`src/rtl/yl3_display_arbiter.sv`:
```
// Round-robin arbiter and LOAD/READY sequencer feeding the YL-3 8-digit display interface.
// Optional periodic re-issue of the last frame is enabled with `define YL3_ARB_REFRESH_EN.
module yl3_display_arbiter #(
  parameter int NREQ           = 4,
  parameter int REFRESH_CYCLES = 50000000,
  parameter int TIMEOUT_CYCLES = 1048576
) (
  input  logic               CLK,
  input  logic               nRST,
  input  logic [NREQ-1:0]    REQ,
  input  logic [64*NREQ-1:0] REQ_DATA,
  output logic [NREQ-1:0]    GNT,
  input  logic               DISP_READY,
  output logic               DISP_LOAD,
  output logic [63:0]        DISP_DATA,
  output logic [2:0]         OWNER,
  output logic               BUSY,
  output logic               ERR
);

  localparam int TW = $clog2(TIMEOUT_CYCLES + 1);

  typedef enum logic [1:0] {IDLE, LOAD, WAIT_DONE} state_t;

  state_t          state;
  logic [2:0]      ptr;
  logic            frame_valid;
  logic [TW-1:0]   tcnt;
  logic            tmo;
  logic            refresh_due;
  int              win;

  assign tmo = (tcnt == TW'(TIMEOUT_CYCLES - 1));

  // First set REQ after the pointer; scanning downward leaves the nearest one in win.
  always_comb begin
    win = 0;
    for (int k = NREQ; k >= 1; k--)
      if (REQ[(int'(ptr) + k) % NREQ]) win = (int'(ptr) + k) % NREQ;
  end

`ifdef YL3_ARB_REFRESH_EN
  localparam int RW = $clog2(REFRESH_CYCLES + 1);
  logic [RW-1:0] rcnt;
  logic          rsat;

  assign rsat        = (rcnt == RW'(REFRESH_CYCLES - 1));
  assign refresh_due = frame_valid && rsat;

  // Idle-time counter; saturates so an expired refresh stays pending until it is served.
  always_ff @(posedge CLK) begin
    if (!nRST)
      rcnt <= '0;
    else if (state == WAIT_DONE && DISP_READY && !tmo)
      rcnt <= '0;
    else if (state == IDLE && frame_valid && !rsat)
      rcnt <= rcnt + 1'b1;
  end
`else
  assign refresh_due = 1'b0;
`endif

  always_ff @(posedge CLK) begin
    if (!nRST) begin
      state       <= IDLE;
      GNT         <= '0;
      DISP_LOAD   <= 1'b0;
      DISP_DATA   <= 64'h0;
      OWNER       <= 3'(NREQ - 1);
      ptr         <= 3'(NREQ - 1);
      BUSY        <= 1'b0;
      ERR         <= 1'b0;
      frame_valid <= 1'b0;
      tcnt        <= '0;
    end else begin
      GNT <= '0;
      ERR <= 1'b0;
      case (state)
        IDLE: begin
          if (|REQ) begin
            DISP_DATA   <= REQ_DATA[64*win +: 64];
            GNT         <= NREQ'(1) << win;
            OWNER       <= 3'(win);
            ptr         <= 3'(win);
            frame_valid <= 1'b1;
            state       <= LOAD;
            DISP_LOAD   <= 1'b1;
            BUSY        <= 1'b1;
            tcnt        <= '0;
          end else if (refresh_due) begin
            state     <= LOAD;
            DISP_LOAD <= 1'b1;
            BUSY      <= 1'b1;
            tcnt      <= '0;
          end
        end
        LOAD: begin
          if (tmo) begin
            ERR       <= 1'b1;
            DISP_LOAD <= 1'b0;
            BUSY      <= 1'b0;
            state     <= IDLE;
          end else if (!DISP_READY) begin
            DISP_LOAD <= 1'b0;
            state     <= WAIT_DONE;
            tcnt      <= '0;
          end else begin
            tcnt <= tcnt + 1'b1;
          end
        end
        WAIT_DONE: begin
          if (tmo) begin
            ERR   <= 1'b1;
            BUSY  <= 1'b0;
            state <= IDLE;
          end else if (DISP_READY) begin
            BUSY  <= 1'b0;
            state <= IDLE;
          end else begin
            tcnt <= tcnt + 1'b1;
          end
        end
        default: begin
          DISP_LOAD <= 1'b0;
          BUSY      <= 1'b0;
          state     <= IDLE;
        end
      endcase
    end
  end

endmodule

```
`config.mk`:
```
export PLATFORM = ihp-sg13g2
export DESIGN_NAME = yl3_display_arbiter
export DESIGN_NICKNAME = d
export VERILOG_FILES = /design/src/rtl/yl3_display_arbiter.sv
export SDC_FILE = /design/constraint.sdc
export NUM_CORES = 1
export LEC_CHECK = 0
export ABC_AREA = 1
export BUFFER_PORTS_ARGS = -buffer_cell sg13g2_buf_4
export CAP_MARGIN = 25
export CORE_AREA = 18 18 157 297
export DETAILED_ROUTE_END_ITERATION = 16
export DIE_AREA = 0 0 175 315
export SYNTH_ARGS = -nofsm -noshare
export SYNTH_HDL_FRONTEND = slang
export SYNTH_SLANG_ARGS = --single-unit
```
`constraint.sdc`:
```
create_clock -name CLK -period 4.55 [get_ports CLK]
set_clock_uncertainty 0.05 [all_clocks]
set_input_delay 0.2275 -clock CLK [delete_from_list [all_inputs] [get_ports CLK]]
set_output_delay 0.2275 -clock CLK [all_outputs]
set_load 0.01 [all_outputs]
```
Yosys cells after proc, flatten, opt, wreduce, memory -nomap -nowiden
Index checks and enable logic that the tools add are counted.
W data, S select, Z words.

storage, ports and cells
  register bits after elaboration = 97
  output and inout bits = 74
  logic and storage cells = 86

cells by class
  add/subtract/negate cells = 5
  order comparisons = 4
  equal/unequal tests = 10
  shift operators = 2
  mux-type cells = 37
  bitwise operators = 5
  reduce and logical (&&, ||, !) cells = 15

operator list
  kind                     number
  $shiftx A256 B32 Y64     1
  $mux W32                 4
  $mux W21                 5
  $pmux W21 S3             1
  $shl A1 B32 Y4 const A   1
  $add A21 B1 Y21 const B  1
  $eq A21 B20 Y1 const B   1
  $lt A3 B4 Y1 const B     4
  $mux W1                  15
  $reduce_and A3 Y1        4
  $mux W2                  5
  $ne A2 B2 Y1 const B     5
  $reduce_or A2 Y1         5
  $bmux W1 S2              4
  $ne A3 B3 Y1 const B     2
  $pmux W1 S3              2
  $pmux W2 S3              1
  $reduce_and A5 Y1        1
  $add A2 B1 Y2 const B    2
  $add A2 B2 Y2 const B    2
  $and A1 B1 Y1 const A    4
  $reduce_and A2 Y1        2
  $reduce_or A4 Y1         1
  $reduce_bool A3 Y1       1
  4 further kinds          4

Logic depth before layout (Yosys ltp)
Gate-level depths: netlist of run 1.

  word-level depth = 11
  depth in mapped cells = 16

Worst setup path after synthesis of run 1
No wires, ideal clock.

  path kind = register to register
  start point = register tcnt[0]
  end point = register tcnt[11]
  setup time = 0.130 ns
  data arrival time = 1.807 ns
  required time = 4.370 ns
  setup slack = 2.564 ns
  cell stages (with the launch flop) = 14
  path buffers = 1
  period minus slack after synthesis = 1.986 ns
  cell sequence = dfrbpq_1 -> nand2_2 -> nor3_2 -> nand4_1 -> nor3_2 -> nand4_1 -> nor3_2 -> nand3_1 -> nor3_2 -> nand4_1 -> nand2_2 -> buf_4 -> nor2_1 -> nor3_1

on the way
  cells in the longest elaborated chain, start to end = 4

RTL lines
  what                         RTL line  text
  start: declaration           28        logic [TW-1:0] tcnt;
  start signal: assignment     108       tcnt <= tcnt + 1'b1;
  start signal: assignment     120       tcnt <= tcnt + 1'b1;
  $add A21 B1 Y21              108, 120
  $mux W21 (on tied branches)  116, 103
  $mux W21 (on tied branches)  112, 98
  $pmux W21 S3                 78        case (state)

Several ways; a longest one is shown, not always the timed one. The select of a mux whose other input is x is not followed.
A chain may end at the register's enable or synchronous reset.

Final worst setup path of run 1
  start point = register tcnt[0]
  end point = register tcnt[4]

Same word-level chain as after synthesis.

==> results.py, run 1 <==
metrics = {
    "timing": {
        "timing.hold.ws_ns": 0.0566,
        "relSlewSlack_pct": 83.3,
        "layout_worst_path_cycle_share_pct": 61.5,
        "setup_violations": 0,
        "period_needed_ns": 2.80,
        "setup-tns-final_ns": 0,
        "fanout_violations": 1,
        "setup_slack_ns": 1.75,
        "finalHoldViolCount": 0,
        "worst_pin_slew_ns": 0.419,
        "fmax_ghz": 0.357,
        "rsz0062_at_grt": "no",
        "drv_slew": 0,
    },
    "synth": {
        "yosysTopAreaCellShare_pct": 41.6,
        "yosys-top-cells-count": "149 x nand2_1, 147 x a21oi_1, 145 x o21ai_1",
        "ys_top_cells_by_area": "dfrbpq_1 42%, a21oi_1 12%, o21ai_1 12%, nand2_1 9.6%, a21o_1 7.1%",
        "synth_compound_area_share_pct": 30.8,
        "muxShareOfSynthArea_pct": 0,
        "synth_xor_area_share_pct": 0.128,
        "synth_ff_type": "dfrbpq_1",
        "synth_seq_cells": 96,
        "synth_simple_gate_area_share_pct": 17.9,
        "seq_area_frac_synth_pct": 41.6,
        "yosysMostFrequentCell": "nand2_1",
        "yosysWarnings": 1,
        "avgSynthCellArea_um2": 12.8,
        "syn_inst": 881,
        "synth_cell_types": 23,
        "synth_comb_area_leader": "compound AO/OA/AOI/OAI gates",
        "syn_area_um2": 11300,
        "yosysTopAreaCell": "dfrbpq_1",
    },
    "worst_setup_path": {
        "crit_required_ns": 4.67,
        "crit_type": "flop to flop",
        "reg2reg_slack_ns": 1.75,
        "end_kind": "flop",
        "r2r-start": "tcnt[0]",
        "cpMostUsedCell": "nor3_2",
        "slowest_stage": "nand4_1",
        "path_cells": "nand2_2, nor3_2, nand4_1, nor3_2, nand4_1, nor3_2, nand3_1, nor3_2, nand4_1, nand2_2, buf_1, buf_1, buf_1, nor2_1, nor3_1",
        "cp_max_fo": 8,
        "worstSetupStartpointType": "flop",
        "arrival_ns": 2.92,
        "startpoint": "tcnt[0]",
        "max_stage_delay_ns": 0.26,
    },
    "clocking": {
        "clk-insertion-delay-late_ns": 0.31,
        "post_cts_resize_count": 0,
        "cts_hold_buf": 0,
        "cts_setup_buffers": 0,
        "clk_pin_slew_ns": 0.03,
        "cts.sinks": 96,
        "htreeDepth": 4,
        "cts_made_buffers": 17,
        "cts_root_buf": "buf_8",
        "cts_buffer_depth": 2,
        "cts_tree": "built",
    },
    "power": {
        "power_frac_clock_pct": 18.9,
        "switching_share_pct": 34.3,
        "p_int_w": 0.00278,
        "p_sw_w": 0.00145,
        "p_leak_nw": 1390,
        "powerDensity_nw_per_um2": 238,
        "vdd_drop_max_uv": 11600,
        "seqPwrFrac_pct": 38.1,
        "p_comb_share_pct": 43.0,
    },
    "final_layout": {
        "fin_nets": 1618,
        "fill_cells": 2434,
        "syn_to_final_growth_pct": 57.0,
        "fin_cells": 1353,
        "antennaDiodeCount": 0,
        "drive_gt1_share_pct": 26.5,
    },
    "detailed_routing": {
        "routed_wl_um": 38900,
        "routedWlPerCell_um": 28.8,
        "ant_nets": 0,
        "vias": 7380,
        "drc": 0,
        "wl_metal3_um": 18000,
        "wl_metal4_um": 1260,
        "highest_layer": "Metal5",
        "drtPass1Iterations": 4,
        "dr.first_iter.drc_count": 373,
        "vias_per_cell": 5.45,
        "wirelength_metal2_um": 19600,
    },
    "global_routing": {
        "grt_start_max_net_pins": 17,
        "track_usage_pct": 9.53,
        "grt_pass1_vias": 7470,
        "grt_pass1_wl_um": 56200,
        "grt_overflow": 0,
        "antenna_found_initial": 0,
    },
    "placement": {
        "place_congestion": 0.663,
        "hpwlAfterDp_um": 33300,
        "placed_cells": 1336,
        "portBuffers": 335,
        "dp_slack_ns": 1.76,
    },
    "floorplanning": {
        "die_h_um": 315,
        "dieArea_um2": 55100,
        "fp-row-count": 73,
        "taps": 0,
        "start_util_pct": 29.5,
        "ios": 337,
        "core_um2": 38300,
        "die_x_um": 175,
    },
    "worst_hold_path": {
        "holdCritStartpoint": "nRST",
        "min_path_type": "input port to flop",
    },
    "status": {
        "violations": "fanout limit",
        "status": "finished with violations",
    },
    "job": {
        "drv_cap": 0,
    },
}
layer usage:
layer	vias to the layer above	track usage [%]
Metal2	3358	23.5
Metal1	3844	-
Metal3	176	15.4
Metal5	-	0
Metal4	2	0.214
final timing paths:
path,endpoint,cells past startpoint
min,tcnt[18],3
min reg2reg,tcnt[13],2
max reg2reg,tcnt[4],15
max,tcnt[4],15
sequential cells by signal, indices dropped and copies added (netlist names):
name and flops:
GNT 4, state 2, DISP_LOAD 1, BUSY 1, ptr 2, DISP_DATA 64, ERR 1, tcnt 21
per-stage QoR:
stage / power (W) / cell area, um2 / utilization, %
finish: 0.00423 / 17700 / 46.3
global route: 0.00450 / 17700 / 46.3
CTS: 0.00426 / 17700 / 46.3
detailed placement: 0.00344 / 17000 / 44.4
global placement: 0.00342 / 17000 / 44.4
floorplan: 0.00259 / 12000 / -
critical path: cells and delay by family, from the launching register on:
kind                   cells  cell delay (ns)
buffers and inverters      3             0.56
DFF                        1             0.22
and+or+nand+nor           12             1.83
logic make-up after synthesis:
family,after synthesis
xor+xnor,1
buf+inv,165
other cells,2
flops,96
simple gates,259
compound gates,358
power groups by stage:
stage               registers [W]  clock network (W)  logic [W]
global route              0.00163           0.000845    0.00203
finish                    0.00161           0.000799    0.00182
CTS                       0.00162           0.000815    0.00183
detailed placement        0.00163                  0    0.00182
global placement          0.00162                  0    0.00180
floorplan                 0.00164                  0   0.000953
area by class of cell:
type                            instances  area (um2)  share of cell area (%)
Clock buffer                           17         749                    4.22
Sequential cell                        96        4700                    26.5
Tie cell                               97         704                    3.97
Inverter                               97         528                    2.98
Multi-Input combinational cell        618        5520                    31.1
Timing Repair Buffer                  428        5540                    31.2
cells in the final DEF, fill, tap and decap left out:
master / instances
buf_16: 16
o21ai_1: 145
nand2_2: 2
nor3_2: 4
buf_4: 335
and2_1: 4
nand2b_1: 4
nand3b_1: 2
a22oi_1: 3
nor3_1: 25
tielo: 1
nand4_1: 3
buf_8: 1
nor2b_1: 1
inv_1: 97
xor2_1: 1
nand2_1: 149
buf_1: 93
tiehi: 96
nand3_1: 9
dfrbpq_1: 96
a21o_1: 63
a21oi_1: 147
nor2_1: 56
(Power assumes the default switching activity.)
==> run 2: changes to the inputs <==
Clock period 4.55 ns to 2.6 ns, I/O delays scaled along.
==> run 2 against run 1 <==
The run still ends with fanout limit unresolved. Register-to-register slack worse by 1.6 ns. Critical path depth stayed put. Sequential share of layout area is 1.5 points lower. Critical path type unchanged. Largest power group unchanged. Highest routed layer is now Metal4.
==> results.py, run 2 (synthesis results as in run 1) <==
metrics = {
    "status": {
        "status": "finished with violations",
        "violations": "fanout limit",
    },
    "final_layout": {
        "reg_top3": "DISP_DATA (64), tcnt (21), GNT (4)",
        "fin_cells": 1431,
        "top_register": "DISP_DATA",
        "fin_nets": 1696,
        "antennaDiodeCount": 0,
        "layout_commonest_cell": "buf_4",
        "largest_reg_flops": 64,
        "syn_to_final_growth_pct": 66.5,
        "final_cell_mix": "336 x buf_4, 149 x nand2_1, 147 x a21oi_1",
        "drive_gt1_share_pct": 25.4,
    },
    "worst_setup_path": {
        "reg2reg_slack_ns": 0.11,
        "slowest_stage": "nand4_1",
        "r2r_end": "tcnt[4]",
        "arrival_ns": 2.62,
        "path_cells": "nand2_2, nor3_2, nand4_1, nor3_2, nand4_1, buf_2, nor3_2, nand3_1, nor3_2, nand4_1, nand2_2, inv_1, buf_1, nor2_1, nor3_1",
        "r2r-start": "tcnt[0]",
        "startpoint": "tcnt[0]",
        "crit_end": "tcnt[4]",
        "reg2regPathDepth": 15,
        "cpMostUsedCell": "nor3_2",
        "crit_required_ns": 2.73,
        "crit_type": "flop to flop",
        "max_stage_delay_ns": 0.26,
        "end_kind": "flop",
        "cp_max_fo": 8,
        "worstSetupStartpointType": "flop",
    },
    "detailed_routing": {
        "drc": 0,
        "vias": 7670,
        "wirelength_metal2_um": 20600,
        "dr.first_iter.drc_count": 438,
        "wl_metal3_um": 18200,
        "routed_wl_um": 40300,
        "wl_metal4_um": 1460,
        "drtPass1Iterations": 4,
        "ant_nets": 0,
        "highest_layer": "Metal4",
        "vias_per_cell": 5.36,
        "routedWlPerCell_um": 28.1,
    },
    "clocking": {
        "cts.sinks": 96,
        "cts_buffer_depth": 2,
        "cts_root_buf": "buf_8",
        "htreeDepth": 4,
        "cts_made_buffers": 17,
        "clk-insertion-delay-late_ns": 0.31,
        "clk_pin_slew_ns": 0.03,
        "cts_tree": "built",
    },
    "power": {
        "vdd_drop_max_uv": 8270,
        "total_power_w": 0.00757,
        "p_leak_nw": 1360,
        "powerDensity_nw_per_um2": 402,
    },
    "timing": {
        "worst_pin_slew_ns": 0.354,
        "drv_slew": 0,
        "period_needed_ns": 2.49,
        "setup_violations": 0,
        "finalHoldViolCount": 0,
        "fmax_ghz": 0.402,
        "fanout_violations": 1,
        "layout_worst_path_cycle_share_pct": 95.8,
        "relSlewSlack_pct": 85.9,
    },
    "floorplanning": {
        "ios": 337,
        "taps": 0,
        "start_util_pct": 29.5,
        "die_x_um": 175,
        "die_h_um": 315,
        "core_um2": 38300,
        "fp-row-count": 73,
        "dieArea_um2": 55100,
    },
    "global_routing": {
        "track_usage_pct": 9.81,
        "grt_pass1_vias": 7774,
        "grt_overflow": 0,
        "antenna_found_initial": 0,
        "grt_pass1_wl_um": 58400,
        "grt_start_max_net_pins": 17,
    },
    "job": {
        "drv_cap": 0,
    },
    "placement": {
        "portBuffers": 335,
        "hpwlAfterDp_um": 33600,
        "place_congestion": 0.648,
        "placed_cells": 1350,
    },
    "worst_hold_path": {
        "min_path_type": "input port to flop",
    },
}
run 2: cell types whose count changed in the layout (fill, tap and decap cells not counted):
| cell | before | now |
|---|---|---|
| buf_1 | 93 | 112 |
| buf_2 | 0 | 4 |
| buf_4 | 335 | 336 |
| buf_8 | 1 | 2 |
| dlygate4sd3_1 | 0 | 53 |
run 2: worst max-delay path, delay by kind of cell, from the launching register on:
kind	cells	cell delay, ns
flops	1	0.21
buf+inv	3	0.44
simple gates	12	1.65
run 2: metrics by stage:
stage / worst slack, ns / instance area [um2] / hold slack, ns / util (%) / setup TNS (ns)
after floorplan: 0.614 / 12000 / 0.212 / - / 0
after global placement: 0.201 / 17100 / 0.223 / 44.7 / 0
after detailed placement: 0.0643 / 17100 / 0.226 / 44.7 / 0
after CTS: 0.0335 / 18700 / 0.0000751 / 48.9 / 0
after global routing: -0.0796 / 18800 / 0.00133 / 49.2 / -0.585
final: 0.109 / 18800 / 0.0187 / 49.2 / 0
run 2: how the worst min path moves through the flow:
| stage | from | cells past startpoint | to | slack (ns) |
|---|---|---|---|---|
| after floorplan | tcnt[13] | 2 | tcnt[13] | 0.21 |
| after global placement | tcnt[18] | 2 | tcnt[18] | 0.22 |
| after detailed placement | tcnt[2] | 2 | tcnt[2] | 0.23 |
| after CTS | REQ_DATA[87] | 3 | DISP_DATA[23] | 0.00008 |
| after global routing | REQ_DATA[77] | 3 | DISP_DATA[13] | 0.001 |
| final | REQ_DATA[77] | 3 | DISP_DATA[13] | 0.02 |
run 2: cell type report:
cell class	instances	area, um2
Clock buffer	17	749
Fill cell	2321	19500
Timing Repair Buffer	506	6620
Sequential cell	96	4700
Multi-Input combinational cell	618	5520
Inverter	97	528
Tie cell	97	704
run 2: where the power goes:
part	internal (W)	total (W)	switching, W
combinational	0.00142	0.00334	0.00192
sequential	0.00264	0.00284	0.000197
clock	0.000922	0.00139	0.000471
run 2: per-layer routing:
metal	global-route usage, %	vias up
Metal1	-	4002
Metal3	15.5	201
Metal5	0	-
Metal2	24.6	3467
Metal4	0.205	0
run 2: what timing repair did:
item	4_1_cts	5_1_grt
endpoints found under the setup margin	0	23
gates resized for setup	0	0
hold endpoints to repair	54	2
setup buffers	0	11
hold buffers	51	2
==> run 3: changes to the inputs <==
Settings changed: CORE_AREA 18 18 157 297 to 20 20 129 239, DIE_AREA 0 0 175 315 to 0 0 149 259, PLACE_DENSITY set to 0.82.
==> run 3 against run 2 <==
Non-clock buffer count down 42. Hold slack worse by 0.0059 ns. Global-route usage is 3.4 points higher. Via count decreased by 1.0%. Final area decreased by 3.0%. Sequential share of layout area is 0.76 points higher. Total power down 1.0%. Die area fell by 30%. Critical path depth shrank 1. Fmax grew 6.1%. Register-to-register slack improved by 0.14 ns. The flow still finishes with violations (fanout limit).
==> results.py, run 3 (synthesis results as in run 1) <==
metrics = {
    "worst_setup_path": {
        "reg2regPathDepth": 14,
        "worstSetupStartpointType": "flop",
        "r2r_end": "tcnt[6]",
        "path_cells": "nand2_2, nor3_2, nand4_1, nor3_2, nand4_1, nor3_2, nand3_1, nor3_2, nand4_1, nand2_2, inv_1, buf_1, nor2_1, nor3_1",
        "slowest_stage": "dfrbpq_1",
        "startpoint": "tcnt[0]",
        "crit_required_ns": 2.72,
        "arrival_ns": 2.47,
        "crit_type": "flop to flop",
        "end_kind": "flop",
        "cpMostUsedCell": "nor3_2",
        "reg2reg_slack_ns": 0.25,
        "cp_max_fo": 8,
        "max_stage_delay_ns": 0.21,
        "r2r-start": "tcnt[0]",
    },
    "detailed_routing": {
        "drtPass1Iterations": 5,
        "vias_per_cell": 5.47,
        "dr.first_iter.drc_count": 433,
        "routedWlPerCell_um": 26.7,
        "drc": 0,
        "routed_wl_um": 37100,
        "vias": 7592,
        "ant_nets": 0,
    },
    "power": {
        "total_power_w": 0.00749,
        "p_leak_nw": 475,
        "powerDensity_nw_per_um2": 410,
        "seqPwrFrac_pct": 37.6,
        "p_int_w": 0.00493,
        "power_frac_clock_pct": 18.2,
        "vdd_drop_max_uv": 4890,
        "switching_share_pct": 34.1,
        "p_comb_share_pct": 44.2,
        "p_sw_w": 0.00256,
    },
    "clocking": {
        "cts_buffer_depth": 2,
        "clk_pin_slew_ns": 0.03,
        "htreeDepth": 4,
        "clk-insertion-delay-late_ns": 0.30,
        "cts_made_buffers": 17,
        "cts.sinks": 96,
        "cts_tree": "built",
        "cts_root_buf": "buf_8",
    },
    "timing": {
        "relSlewSlack_pct": 88.4,
        "worst_pin_slew_ns": 0.290,
        "setup_violations": 0,
        "drv_slew": 0,
        "period_needed_ns": 2.35,
        "finalHoldViolCount": 0,
        "rsz0062_at_grt": "no",
        "layout_worst_path_cycle_share_pct": 90.3,
        "fmax_ghz": 0.426,
        "setup-tns-final_ns": 0,
        "fanout_violations": 1,
    },
    "global_routing": {
        "grt_start_max_net_pins": 17,
        "antenna_found_initial": 0,
        "track_usage_pct": 13.2,
        "grt_pass1_wl_um": 54900,
        "grt_overflow": 0,
        "grt_pass1_vias": 7537,
    },
    "placement": {
        "portBuffers": 335,
        "place_congestion": 0.658,
        "hpwlAfterDp_um": 30900,
    },
    "final_layout": {
        "final_cell_mix": "337 x buf_4, 149 x nand2_1, 147 x a21oi_1",
        "post-route-util_pct": 78.1,
        "top_register": "DISP_DATA",
        "reg_top3": "DISP_DATA (64), tcnt (21), GNT (4)",
        "largest_reg_flops": 64,
        "fill_cells": 1063,
        "drive_gt1_share_pct": 26.6,
        "syn_to_final_growth_pct": 61.5,
        "fin_nets": 1654,
        "layout_commonest_cell": "buf_4",
        "antennaDiodeCount": 0,
    },
    "floorplanning": {
        "taps": 0,
        "start_util_pct": 48.4,
        "die_h_um": 259,
        "dieArea_um2": 38600,
        "die_x_um": 149,
        "core_um2": 23400,
        "ios": 337,
        "fp-row-count": 57,
    },
    "worst_hold_path": {
        "min_path_type": "input port to flop",
        "holdCritStartpoint": "REQ_DATA[91]",
        "hold_depth": 3,
        "hold_end": "DISP_DATA[27]",
    },
    "job": {
        "drv_cap": 0,
    },
    "status": {
        "violations": "fanout limit",
        "status": "finished with violations",
    },
}
run 3: per-stage QoR:
stage / cell area [um2] / cells / hold slack [ns] / setup slack [ns]
after floorplan: 12000 / 976 / 0.212 / 0.614
after global placement: 17100 / 1345 / 0.224 / 0.340
after detailed placement: 17100 / 1345 / 0.227 / 0.214
after CTS: 18200 / 1386 / 0.000514 / 0.161
after global routing: 18300 / 1389 / 0.000751 / 0.0276
final: 18300 / 1389 / 0.0128 / 0.253
run 3: area by class of cell:
| type | instances | area [um2] | area share (%) |
|---|---|---|---|
| inverters | 97 | 528 | 2.89 |
| flip-flops and latches | 96 | 4700 | 25.8 |
| clock buffers | 17 | 749 | 4.10 |
| repair buffers | 464 | 6060 | 33.2 |
| multi-input cells | 618 | 5520 | 30.2 |
| tie cells | 97 | 704 | 3.86 |
run 3: worst max-delay path: cells and delay by family (launching register included):
family / cells / cell delay [ns]
flops: 1 / 0.21
simple gates: 12 / 1.64
buf+inv: 2 / 0.31
run 3: timing repair:
item,in CTS,in global routing
endpoints found under the hold margin,28,1
endpoints found under the setup margin,0,18
hold buffers,24,1
gates resized for setup,0,0
setup buffers,0,2
run 3: power by group through the flow:
stage               clock, W  sequential, W  combinational (W)
floorplan                  0        0.00287            0.00167
finish               0.00136        0.00282            0.00331
global route         0.00143        0.00285            0.00365
detailed placement         0        0.00284            0.00323
global placement           0        0.00282            0.00319
CTS                  0.00138        0.00282            0.00328
run 3: per-layer routing:
metal	GRT usage, %	up-vias	part of all wire, %	wire length [um]
Metal1	-	3916	-	-
Metal2	33.1	3396	49	18400
Metal3	20.8	280	46	17000
Metal4	0.397	0	4.8	1780
Metal5	0	-	0	0
run 3: how the worst max path moves through the flow:
| stage | slack, ns | end | cells after the start |
|---|---|---|---|
| after floorplan | 0.61 | tcnt[11] | 13 |
| after global placement | 0.34 | tcnt[8] | 14 |
| after detailed placement | 0.21 | tcnt[6] | 14 |
| after CTS | 0.16 | tcnt[6] | 14 |
| after global routing | 0.03 | tcnt[11] | 14 |
| final | 0.25 | tcnt[6] | 14 |
